$ cat src/rtl/fading_mark_board.sv
// rtl/fading_mark_board.sv - board store for disappearing-mark tic-tac-toe
// FADE_PREVIEW_EN adds next_evict_x/next_evict_o (oldest live cell once a player is full).
module fading_mark_board #(
  parameter int CELLS   = 9,
  parameter int KEEP    = 3,
  parameter int FIRST_X = 1,
  parameter int PW      = 4
) (
  input  logic                      clk,
  input  logic                      rst,
  input  logic                      clear,
  input  logic                      mark_valid,
  input  logic                      mark_player,
  input  logic [PW-1:0]             mark_pos,
  output logic [2*CELLS-1:0]        grid,
  output logic                      whos_turn,
  output logic                      mark_accept,
  output logic                      mark_reject,
  output logic                      evict_valid,
  output logic [PW-1:0]             evict_pos,
  output logic [$clog2(KEEP+1)-1:0] x_count,
  output logic [$clog2(KEEP+1)-1:0] o_count
`ifdef FADE_PREVIEW_EN
  ,
  output logic [PW-1:0]             next_evict_x,
  output logic [PW-1:0]             next_evict_o
`endif
);

  localparam int CW   = $clog2(KEEP + 1);
  localparam int PTRW = (KEEP > 1) ? $clog2(KEEP) : 1;
  localparam logic [CW-1:0]   KEEP_C   = CW'(KEEP);
  localparam logic [PTRW-1:0] LAST_PTR = PTRW'(KEEP - 1);
  localparam logic [PW:0]     CELLS_C  = (PW + 1)'(CELLS);
  localparam logic [1:0]      CODE_X   = 2'b10;
  localparam logic [1:0]      CODE_O   = 2'b01;
  localparam logic [1:0]      EMPTY    = 2'b00;

  // Index 1 holds X's history, index 0 holds O's, matching mark_player.
  logic [PW-1:0]   fifo   [2][KEEP];
  logic [PTRW-1:0] head   [2];
  logic [PTRW-1:0] tail   [2];
  logic [CW-1:0]   count  [2];

  logic [PW-1:0]        fifo_n  [2][KEEP];
  logic [PTRW-1:0]      head_n  [2];
  logic [PTRW-1:0]      tail_n  [2];
  logic [CW-1:0]        count_n [2];
  logic [2*CELLS-1:0]   grid_n;
  logic                 turn_n;
  logic                 accept_n;
  logic                 reject_n;
  logic                 evict_n;
  logic [PW-1:0]        evict_pos_n;
  logic                 p;
  logic [1:0]           target_cell;
  logic [PW-1:0]        oldest_pos;
  logic                 in_range;

  function automatic logic [PTRW-1:0] bump(input logic [PTRW-1:0] v);
    return (v == LAST_PTR) ? '0 : v + PTRW'(1);
  endfunction

  assign x_count = count[1];
  assign o_count = count[0];

  always_comb begin
    fifo_n      = fifo;
    head_n      = head;
    tail_n      = tail;
    count_n     = count;
    grid_n      = grid;
    turn_n      = whos_turn;
    accept_n    = 1'b0;
    reject_n    = 1'b0;
    evict_n     = 1'b0;
    evict_pos_n = '0;
    p           = mark_player;
    oldest_pos  = fifo[p][head[p]];
    in_range    = ({1'b0, mark_pos} < CELLS_C);
    target_cell = EMPTY;
    for (int i = 0; i < CELLS; i++) begin
      if (mark_pos == PW'(i)) target_cell = grid[2*i +: 2];
    end

    if (mark_valid) begin
      if (!in_range || target_cell != EMPTY || mark_player != whos_turn) begin
        reject_n = 1'b1;
      end else begin
        accept_n = 1'b1;
        turn_n   = ~whos_turn;
        // A full history fades its oldest mark; the new mark reuses that slot.
        if (count[p] == KEEP_C) begin
          for (int i = 0; i < CELLS; i++) begin
            if (oldest_pos == PW'(i)) grid_n[2*i +: 2] = EMPTY;
          end
          evict_n     = 1'b1;
          evict_pos_n = oldest_pos;
          head_n[p]   = bump(head[p]);
        end else begin
          count_n[p] = count[p] + CW'(1);
        end
        fifo_n[p][tail[p]] = mark_pos;
        tail_n[p]          = bump(tail[p]);
        for (int i = 0; i < CELLS; i++) begin
          if (mark_pos == PW'(i)) grid_n[2*i +: 2] = p ? CODE_X : CODE_O;
        end
      end
    end
  end

  always_ff @(posedge clk) begin
    if (rst || clear) begin
      grid        <= '0;
      whos_turn   <= (FIRST_X != 0);
      mark_accept <= 1'b0;
      mark_reject <= 1'b0;
      evict_valid <= 1'b0;
      evict_pos   <= '0;
      for (int q = 0; q < 2; q++) begin
        head[q]  <= '0;
        tail[q]  <= '0;
        count[q] <= '0;
        for (int k = 0; k < KEEP; k++) fifo[q][k] <= '0;
      end
`ifdef FADE_PREVIEW_EN
      next_evict_x <= '0;
      next_evict_o <= '0;
`endif
    end else begin
      grid        <= grid_n;
      whos_turn   <= turn_n;
      mark_accept <= accept_n;
      mark_reject <= reject_n;
      evict_valid <= evict_n;
      evict_pos   <= evict_pos_n;
      for (int q = 0; q < 2; q++) begin
        head[q]  <= head_n[q];
        tail[q]  <= tail_n[q];
        count[q] <= count_n[q];
        for (int k = 0; k < KEEP; k++) fifo[q][k] <= fifo_n[q][k];
      end
`ifdef FADE_PREVIEW_EN
      next_evict_x <= (count_n[1] == KEEP_C) ? fifo_n[1][head_n[1]] : '0;
      next_evict_o <= (count_n[0] == KEEP_C) ? fifo_n[0][head_n[0]] : '0;
`endif
    end
  end

endmodule

$ cat config.mk
export PLATFORM = ihp-sg13g2
export DESIGN_NAME = fading_mark_board
export DESIGN_NICKNAME = d
export VERILOG_FILES = /design/src/rtl/fading_mark_board.sv
export SDC_FILE = /design/constraint.sdc
export NUM_CORES = 1
export LEC_CHECK = 0
export ABC_AREA = 1
export BUFFER_PORTS_ARGS = -buffer_cell sg13g2_buf_2
export CAP_MARGIN = 10
export CORE_MARGIN = 30
export CORE_UTILIZATION = 25
export CTS_CLUSTER_DIAMETER = 100
export DETAILED_ROUTE_END_ITERATION = 12
export GPL_ROUTABILITY_DRIVEN = 0
export SLEW_MARGIN = 20
export SYNTH_ARGS = -nofsm -noshare
export SYNTH_HDL_FRONTEND = slang
export SYNTH_SLANG_ARGS = --single-unit
export TNS_END_PERCENT = 100
$ cat constraint.sdc
create_clock -name clk -period 1.6 [get_ports clk]
set_input_delay 0.32 -clock clk [delete_from_list [all_inputs] [get_ports clk]]
set_output_delay 0.32 -clock clk [all_outputs]
set_load 0.02 [all_outputs]
After elaboration in Yosys (flattened, before gate mapping). Index checks and enable logic that the tools add are counted.

Bits in registers: 62. Bits of input ports: 9. Output and inout port bits: 30. Word-level logic and storage cells: 163.

Add/sub/neg operators: 3. Magnitude comparators: 6. Eq/ne operators: 20. Muxes and demuxes: 59. Bitwise gates (word level): 7. Reduce and logical (&&, ||, !) cells: 42.

Operator list (count): $mux 2 (40); $mux 12 (4); $reduce_bool 2->1 (19); $reduce_and 4->1 (9); $eq 4x3->1 const B (8); $bwmux 24 (1); $mux 18 (1); $eq 4x2->1 const B (4); $bwmux 4 (3); $demux 12 s1 (1); $mux 4 (3); $bmux 4 s2 (1); $demux 4 s2 (1); $eq 4x1->1 const B (2); $eq 4x4->1 const B (2); $logic_not 4->1 (2); $add 2x1->2 const B (3); $eq 2x2->1 const B (3); $ge 3x3->1 const B (2); $not 2->3 (2); $reduce_and 3->1 (2); $lt 4x4->1 const B (1); $not 1->1 (4); $reduce_or 4->1 (1); 13 further kinds (18).

Depth between registers and ports, before layout. Gate-level depths: netlist (run 1).

Word-level depth: 15. Gate-level depth with buffers: 17. Depth with buffers taken out: 15.

Worst setup path before layout (run 1). OpenSTA, ideal clock, no wires.

Path type: input to register. Start point: input mark_player. End point: register grid[5]. Library setup time: 0.126 ns. Data arrival time: 1.273 ns. Required time: 1.474 ns. Path slack: 0.200 ns. Stages on the path: 10. Path buffers: 3. Cells stage by stage: buf_8 buf_4 xnor2_1 nand4_1 nor2_1 nand2_2 nor2_2 buf_4 nand2_1 a21oi_1.

Cells in the longest elaborated chain, start to end: 11. Elaborated cells between the ends (all ways): 24. Classes of those cells: 3 x eq/ne; 14 x mux; 3 x bitwise; 4 x reduce/logical.

RTL lines: from (decl) (line 13) `input logic mark_player,`; $not 1->2 (not written as such) (line 79, 93); $mux 2 (not written as such) (3 in series) (line 79) `oldest_pos = fifo[p][head[p]];`; $not 2->3 (not written as such) (line 79); $bmux 4 s2 (line 79); $mux 4 (not written as such) (2 in series) (line 79); $eq 4x2->1 (line 95) `if (oldest_pos == PW'(i)) grid_n[2*i +: 2] = EMPTY;`; $reduce_bool 2->1 (no source line); $reduce_and 4->1 (no source line); to (signal assigned) (line 131) `grid <= grid_n;`; to (decl) (line 15) `output logic [2*CELLS-1:0] grid,`.

Parallel ways exist; a longest one is shown, timed or not. The select of a mux whose other input is x is not followed. A chain may end at the register's enable or synchronous reset.

Worst setup path in the final report (run 1).
Start point: input mark_player. End point: register grid[11].

Cells in the longest elaborated chain, start to end: 11. Elaborated cells between the ends (all ways): 24. Classes of those cells: 3 x eq/ne; 14 x mux; 3 x bitwise; 4 x reduce/logical.

RTL lines (line): $not 1->2 (not written as such) (79, 93); $mux 2 (not written as such) (3 in series) (79); $not 2->3 (not written as such) (79); $bmux 4 s2 (79); $mux 4 (not written as such) (2 in series) (79); $eq 4x3->1 (95); $reduce_bool 2->1 (no source line); $reduce_and 4->1 (no source line).

Parallel ways exist; a longest one is shown, timed or not. The select of a mux whose other input is x is not followed.

==> summary.txt, run 1 <==
CP Max Fanout - 8
Via density - 5.16
Peak VDD IR - 13.6 mV
Die Span Y - 222 µm
Power Density - 505 mW/mm²
buffers added on ports - 38
DIE WIDTH - 222 µm
Synthesis Warnings - 1
failing checks - max-fanout violations
largest net degree at the start of global routing - 17
# hold bufs at CTS - 0
fillcell total - 1742
initial antenna violation count - 0
drt wl/cell - 21.5 µm
# DRC - 0
Setup Skew - 0.0132 ns
CP most frequent cell - nand2_1
Layout area overhead - 33.0%
CTS tree - done
measured slew at the worst slew-check pin - 0.252 ns
dpl ws - -0.145 ns
Top Layer Used - Metal4
Required @ worst endpoint - 1.77 ns
vias in the first global route - 3696
Slew headroom - 89.9%
GRT Util Overall - 4.15%
Syn Area/Cell - 13.3 µm²
outcome - finished with violations
max_cap viols - 0
Metal2 Wirelength - 7330 µm
sequential cell area fraction in the yosys report - 46.6%
min Tclk post-route - 1.45 ns
max-fanout violation count - 1
critical path type - in -> reg
Fmax - 691 MHz
H-tree Lvls - 4
via count - 3475
Top delay family on crit path - simple AND/OR/NAND/NOR gates
Setup crit end kind - register
die area - 0.0491 mm²
RSZ-0062 raised after global routing - true
CTS max path bufs - 2
Finish-stage setup viols - 0
Clock Tree Root - buf_8
area of the core - 0.0256 mm²
Skew-Pair Late Insertion Delay - 0.30 ns
Pre-Repair DR Iteration Count - 4
Pleak - 1090 nW
Starting Density - 25.5%
Post-Syn Area - 0.00652 mm²
Overflow after GRT - 0
cell count after synthesis - 490
CP startpoint kind - primary input
Critical path buffers and inverters - 6
Metal4 Routed Length - 369 µm
Num Clock Sinks - 62
ratio of cells with drive above 1 in the final layout - 14.1%
WP data arrival - 1.62 ns
synthesis-stage register bit count - 62
nets@finish - 682
crit share post-route - 90.5%
Clock transition at path regs - 0.03 ns
class of the most critical hold timing path - in -> reg
total CTS buffers - 17
tap cells - 0
Cell Chain, Critical Path - buf_2 > buf_8 > buf_16 > buf_1 > o21ai_1 > nand2_2 > inv_2 > nand3_1 > buf_1 > nor2_1 > nand2_1 > nand2b_1 > nand2_1 > nand2_1 > a21oi_1
fin. max-slew vios - 0
DR WL Metal3 - 6750 µm
Cell variety after synth - 25
Ant. Diodes - 0
crit-path max cell delay - 0.18 ns
num ports - 39
Routed WL - 14500 µm
worst hold slack - 0.244 ns
first-pass GRT wire length - 22500 µm
DRT antenna net count - 0
slack of the critical path - 0.152 ns
hold violation count in the final report - 0
DRT iter0 DRCs - 174
Slowest-stage cell, CP - o21ai_1
num rows - 42
Detail Placement HPWL - 11900 µm
state kept, by name, summed over array words and instances, names as in the netlist:
register	cells
x_count	2
head	4
evict_pos	4
tail	4
grid	18
mark_reject	1
mark_accept	1
whos_turn	1
o_count	2
fifo	24
evict_valid	1
cell families (layout without fill, tap and decap cells):
| kind of cell | after synthesis | count (layout) | share of synthesized area, % |
|---|---|---|---|
| compound gates | 49 | 49 | 6.82 |
| xor+xnor | 1 | 1 | 0.223 |
| buf+inv | 73 | 195 | 8.23 |
| flops | 62 | 62 | 46.6 |
| other cells | 1 | 62 | 0.111 |
| simple gates | 304 | 304 | 38.1 |
area by class of cell:
cell class                 instances  area [µm²]  share of cell area, %
clock buffer                      17         749                   8.64
clock inverter                     2        10.9                  0.125
inverter                          49         294                   3.39
multi-input combinational        354        2940                   33.9
sequential                        62        3040                   35.0
tie                               62         450                   5.19
timing repair buffer             127        1190                   13.7
path summary, 6_finish.rpt:
check	startpoint	endpoint	slack (ns)	cells past startpoint
worst max-delay path	mark_player	grid[11]	0.15	15
worst max register to register	grid[14]	grid[16]	0.16	10
worst min register to register	x_count[1]	x_count[1]	0.30	2
worst min-delay path	mark_valid	mark_reject	0.24	3
layer usage:
metal | vias to the layer above | GRT usage (%)
Metal5 | - | 0
Metal4 | 0 | 0.0625
Metal3 | 52 | 7.24
Metal2 | 1509 | 9.51
Metal1 | 1914 | -
cells in the final DEF, fill, tap and decap left out:
cell type	instances
buf_1	64
tiehi	62
inv_1	44
nor3_1	10
buf_8	6
inv_4	4
dfrbpq_1	62
or2_1	1
and3_1	1
o21ai_1	16
nor2_2	3
buf_4	8
buf_16	17
and2_1	1
nand4_1	30
inv_2	3
nand2_2	3
nand2b_1	14
a21oi_1	33
nor2b_1	31
nor3_2	2
nor2_1	30
buf_2	49
xnor2_1	1
nand2_1	166
nand3_1	12
synthesized netlist by cell type (all sizes together):
cell | number | area share, %
a21oi | 33 | 4.6
and2 | 1 | 0.14
and3 | 1 | 0.19
buf | 24 | 3.7
dfrbpq | 62 | 47
inv | 49 | 4.5
nand2 | 169 | 19
nand2b | 14 | 1.9
nand3 | 12 | 1.7
nand4 | 30 | 5.0
nor2 | 33 | 3.8
nor2b | 31 | 4.3
nor3 | 12 | 1.9
o21ai | 16 | 2.2
or2 | 1 | 0.14
tiehi | 1 | 0.11
xnor2 | 1 | 0.22
per-stage QoR:
stage                     TNS (ns)  cell area [µm²]  power, W  utilization, %  instances
after floorplan                  0             6970   0.00225               -        551
after detailed placement     -5.13             7910   0.00233            30.9        654
after CTS                        0             8670   0.00441            33.9        673
final                            0             8670   0.00438            33.9        673
after global routing      -0.00378             8670   0.00451            33.9        673
after global placement       -3.29             7890   0.00232            30.8        652
power breakdown:
| group | switching [W] | internal [W] |
|---|---|---|
| clock network | 0.000568 | 0.00150 |
| logic | 0.000132 | 0.0000727 |
| registers | 0.00000250 | 0.00211 |
what timing repair did:
action,4_1_cts,5_1_grt
setup endpoints to repair,0,4
resized for setup,0,2
setup buffers,0,0
tightest hold or removal path, stage by stage:
cell and delay (ns):
buf_2 0.06, inv_1 0.05, nor3_1 0.06
Note: power is estimated with default switching activity, not from simulation.
==> run 2, diff against run 1 <==
- CELL_PAD_IN_SITES_DETAIL_PLACEMENT: not set -> 2
- CELL_PAD_IN_SITES_GLOBAL_PLACEMENT: not set -> 2
- CORE_UTILIZATION: 25 -> 37
- PLACE_DENSITY_LB_ADDON: not set -> 0.1
- SLEW_MARGIN: 20 -> 15
==> summary.txt, run 2 (synthesis gave the netlist of run 1 again) <==
outcome - finished with violations
failing checks - max-fanout violations
Ant. Diodes - 0
DIE WIDTH - 193 µm
GRT Util Overall - 6.50%
Clock transition at path regs - 0.03 ns
Clock Tree Root - buf_4
most common cell after layout, fill and taps aside - nand2_1
Via density - 5.32
hold violation count in the final report - 0
CP Max Fanout - 8
Pleak - 583 nW
CTS max path bufs - 2
tap cells - 0
R2R setup slack - 0.14 ns
crit share post-route - 92.5%
max-fanout violation count - 1
first-pass GRT wire length - 27000 µm
Starting Density - 37.2%
hold depth - 3
# DRC - 0
reg-to-reg critical path endpoint - fifo[7]
biggest regs - fifo x24, grid x18
hold worst-path end - mark_reject
DRT iter0 DRCs - 159
fin. max-slew vios - 0
Detail Placement HPWL - 14200 µm
Fmax - 676 MHz
worst hold slack - 0.193 ns
Setup crit end kind - register
Slew headroom - 92.5%
hold_sp - mark_valid
drt wl/cell - 25.7 µm
measured slew at the worst slew-check pin - 0.189 ns
critical path type - in -> reg
initial antenna violation count - 0
worst r2r src - grid[16]
total CTS buffers - 17
ratio of cells with drive above 1 in the final layout - 14.8%
largest net degree at the start of global routing - 17
Skew-Pair Late Insertion Delay - 0.33 ns
RSZ-0062 raised after global routing - true
Tot Pwr - 0.00355 W
class of the most critical hold timing path - in -> reg
nets@finish - 686
Num Clock Sinks - 62
Overflow after GRT - 0
CTS tree - done
Placed Area - 0.00790 mm²
Pre-Repair DR Iteration Count - 4
area of the core - 0.0175 mm²
Layout area overhead - 27.9%
via count - 3601
min Tclk post-route - 1.48 ns
Top reg by flops - fifo
cell count of the worst reg-to-reg path - 9
vias in the first global route - 3931
post-route cell area - 0.00834 mm²
DRT antenna net count - 0
CP startpoint kind - primary input
Setup Skew - 0.00481 ns
Largest register FFs - 24
WP data arrival - 1.68 ns
Peak VDD IR - 5.81 mV
buffers added on ports - 38
Routed WL - 17400 µm
max_cap viols - 0
die area - 0.0372 mm²
Die Span Y - 193 µm
num rows - 35
Power Density - 425 mW/mm²
Required @ worst endpoint - 1.80 ns
num ports - 39
Finish-stage setup viols - 0
most frequent cells in the layout - 162 x nand2_1, 67 x buf_1, 62 x dfrbpq_1, 62 x tiehi, 50 x buf_2
H-tree Lvls - 4
==> run 2: cell types whose count changed in the layout (fill, tap and decap cells not counted) <==
cell	previous run	this run
buf_1	64	67
buf_16	17	0
buf_2	49	50
buf_4	8	9
buf_8	6	22
nand2_1	166	162
nand2_2	3	7
==> run 2: routing by layer <==
layer   up-vias  global-route usage (%)  wire, µm
Metal5        -                       0         0
Metal4        0                       0       145
Metal3       37                    10.9      7970
Metal2     1645                    15.6      9280
Metal1     1919                       -         -
==> run 2: through the flow <==
step           setup WS (ns)  util [%]  TNS [ns]  std cells
2_1_floorplan          0.200         -         0        551
3_3_place_gp         -0.0856      45.1     -1.46        656
3_5_place_dp          -0.318      45.1    -14.61        657
4_1_cts               0.0905      47.4         0        676
5_1_grt              -0.0338      47.6   -0.0572        677
6_report               0.120      47.6         0        677
==> run 2: cell type report <==
| type | count | area (µm²) |
|---|---|---|
| multi-input combinational | 354 | 2960 |
| clock buffer | 17 | 392 |
| sequential | 62 | 3040 |
| fill | 1250 | 9190 |
| tie | 62 | 450 |
| clock inverter | 2 | 10.9 |
| inverter | 49 | 294 |
| timing repair buffer | 131 | 1200 |
==> run 2: worst max-delay path, stage by stage <==
cell and delay, ns:
buf_2 0.11, buf_8 0.10, buf_2 0.13, buf_4 0.15
nand2_1 0.07, o21ai_1 0.08, nand2_1 0.12, and2_1 0.13
nor2_1 0.10, nand2_1 0.12, nand2_1 0.06, nand2_1 0.07
nand2_1 0.05, a21oi_1 0.07
==> run 2: worst max-delay path by stage <==
stage	from	to	slack, ns	depth (start not counted)
after CTS	mark_player	grid[1]	0.09	13
after detailed placement	mark_player	grid[5]	-0.32	13
after global placement	mark_pos[0]	fifo[6]	-0.09	12
final	mark_player	grid[6]	0.12	14
after global routing	head[2]	grid[5]	-0.03	15
after floorplan	mark_player	grid[5]	0.20	10
==> run 2: report_power, final <==
| part | total, W | switching (W) | internal, W |
|---|---|---|---|
| logic | 0.000212 | 0.000142 | 0.0000704 |
| clock network | 0.00123 | 0.000473 | 0.000756 |
| registers | 0.00210 | 0.00000272 | 0.00210 |
==> run 2: what timing repair did <==
item	4_1_cts	5_1_grt
pin swaps	0	1
endpoints found under the setup margin	1	18
gates resized for setup	1	5
hold buffers	0	0
setup buffers	0	1
==> run 3, diff against run 2 <==
- CORE_UTILIZATION: 37 -> 34
- clock period: 1.6 -> 1.25 ns (I/O delays scaled with it)
==> summary.txt, run 3 (synthesis gave the netlist of run 1 again) <==
buffers added on ports - 38
Num Clock Sinks - 62
GRT Util Overall - 6.81%
hold violation count in the final report - 0
max_cap viols - 0
vias in the first global route - 4205
Skew-Pair Late Insertion Delay - 0.34 ns
Pleak - 616 nW
crit share post-route - 115%
max-fanout violation count - 1
Stages on worst setup path - 11
failing checks - max-fanout violations, negative setup slack
Logic pwr share - 7.5%
Required @ worst endpoint - 1.46 ns
Overflow after GRT - 0
nets@finish - 735
Via density - 5.33
biggest regs - fifo x24, grid x18
Critical path buffers and inverters - 3
ratio of cells with drive above 1 in the final layout - 37.5%
measured slew at the worst slew-check pin - 0.235 ns
Power Density - 485 mW/mm²
crit-path max cell delay - 0.19 ns
via count - 3871
num ports - 39
CP Max Fanout - 8
DRT iter0 DRCs - 133
Pre-Repair DR Iteration Count - 4
final core utilization - 50.5%
DR WL Metal3 - 8470 µm
Setup Skew - 0.00576 ns
class of the most critical hold timing path - in -> reg
TNS Setup - -8.28 ns
Detail Placement HPWL - 14800 µm
CTS tree - done
CTS max path bufs - 2
num rows - 36
most common cell after layout, fill and taps aside - nand2_2
Largest register FFs - 24
RSZ-0062 raised after global routing - true
# hold bufs at CTS - 0
Peak VDD IR - 6.76 mV
critical path type - reg -> reg
Finish-stage setup viols - 60
Top delay family on crit path - simple AND/OR/NAND/NOR gates
Routed WL - 19900 µm
slack of the critical path - -0.187 ns
Layout area overhead - 45.7%
P_int - 0.00378 W
Fmax - 696 MHz
DRT antenna net count - 0
most frequent cells in the layout - 101 x nand2_2, 99 x buf_1, 68 x nand2_1
first-pass GRT wire length - 29900 µm
drt wl/cell - 27.4 µm
Metal2 Wirelength - 11100 µm
hold depth - 3
min Tclk post-route - 1.44 ns
cell count of the worst reg-to-reg path - 11
DIE WIDTH - 199 µm
outcome - finished with violations
die area - 0.0394 mm²
largest net degree at the start of global routing - 17
Clock transition at path regs - 0.03 ns
Cell Chain, Critical Path - or2_1 > o21ai_1 > nand4_1 > buf_1 > nor2_2 > nand2_2 > buf_2 > nor2_2 > buf_8 > nand2_2 > a21oi_2
Metal4 Routed Length - 319 µm
Ant. Diodes - 0
Slowest-stage cell, CP - dfrbpq_1
sequential share of power - 58.4%
Top reg by flops - fifo
initial antenna violation count - 0
H-tree Lvls - 4
Top Layer Used - Metal5
Net Sw Power - 0.000826 W
CP startpoint kind - register
area of the core - 0.0188 mm²
fin. max-slew vios - 0
total CTS buffers - 17
Setup crit end kind - register
Clock Tree Root - buf_4
switch share - 17.9%
tap cells - 0
# DRC - 0
Clock Power Share - 34.1%
Die Span Y - 199 µm
Starting Density - 34.7%
WP data arrival - 1.65 ns
Slew headroom - 90.6%
[run 3: cell types whose count changed in the layout (fill, tap and decap cells not counted), moves of 10 or more]
cell / delta
buf_2: +10
nand2_1: -94
a21oi_2: +25
nor2_1: -13
nor2b_2: +11
nor2b_1: -11
nor2_2: +13
nand2_2: +94
a21oi_1: -25
buf_1: +32
[run 3: what timing repair did]
action	CTS	global route
endpoints found under the setup margin	60	61
gates resized for setup	131	41
setup buffers	20	5
pin swaps	38	18
[run 3: power groups by stage]
stage,Sequential [W],Clock (W),Combinational (W)
after floorplan,0.00272,0,0.000158
after CTS,0.00269,0.00160,0.000316
final,0.00269,0.00157,0.000345
after detailed placement,0.00272,0,0.000274
after global placement,0.00272,0,0.000264
after global routing,0.00269,0.00169,0.000374
[run 3: area by class of cell]
cell class                      instances  area (µm²)
Fill cell                            1279        9310
Multi-Input combinational cell        354        3570
Sequential cell                        62        3040
Timing Repair Buffer                  180        1720
Tie cell                               62         450
Clock buffer                           17         392
Inverter                               49         319
Clock inverter                          2        10.9
[run 3: worst register-to-register path: cells and delay by family (launching register included)]
kind | cells | stage delay, ns
flops | 1 | 0.19
compound gates | 2 | 0.16
buf+inv | 3 | 0.35
simple gates | 6 | 0.62
[run 3: layer usage]
layer	GRT usage, %	vias up
Metal5	0	-
Metal4	0.0336	2
Metal2	17.3	1796
Metal1	-	2020
Metal3	10.6	53
[run 3: worst paths after layout]
check | end | slack, ns | startpoint
worst min register to register | tail[2] | 0.30 | tail[2]
worst min-delay path | mark_reject | 0.14 | mark_valid
worst max register to register | grid[10] | -0.19 | grid[17]
worst max-delay path | grid[10] | -0.19 | grid[17]
[run 3: stage by stage]
step / worst slack [ns] / std cells / hold slack (ns) / total power (W) / instance area (µm²)
2_1_floorplan: -0.0230 / 551 / 0.277 / 0.00288 / 7090
3_3_place_gp: -0.397 / 687 / 0.288 / 0.00298 / 8180
3_5_place_dp: -0.493 / 687 / 0.298 / 0.00299 / 8180
4_1_cts: -0.165 / 724 / 0.116 / 0.00461 / 9310
5_1_grt: -0.276 / 726 / 0.113 / 0.00476 / 9510
6_report: -0.187 / 726 / 0.140 / 0.00461 / 9510
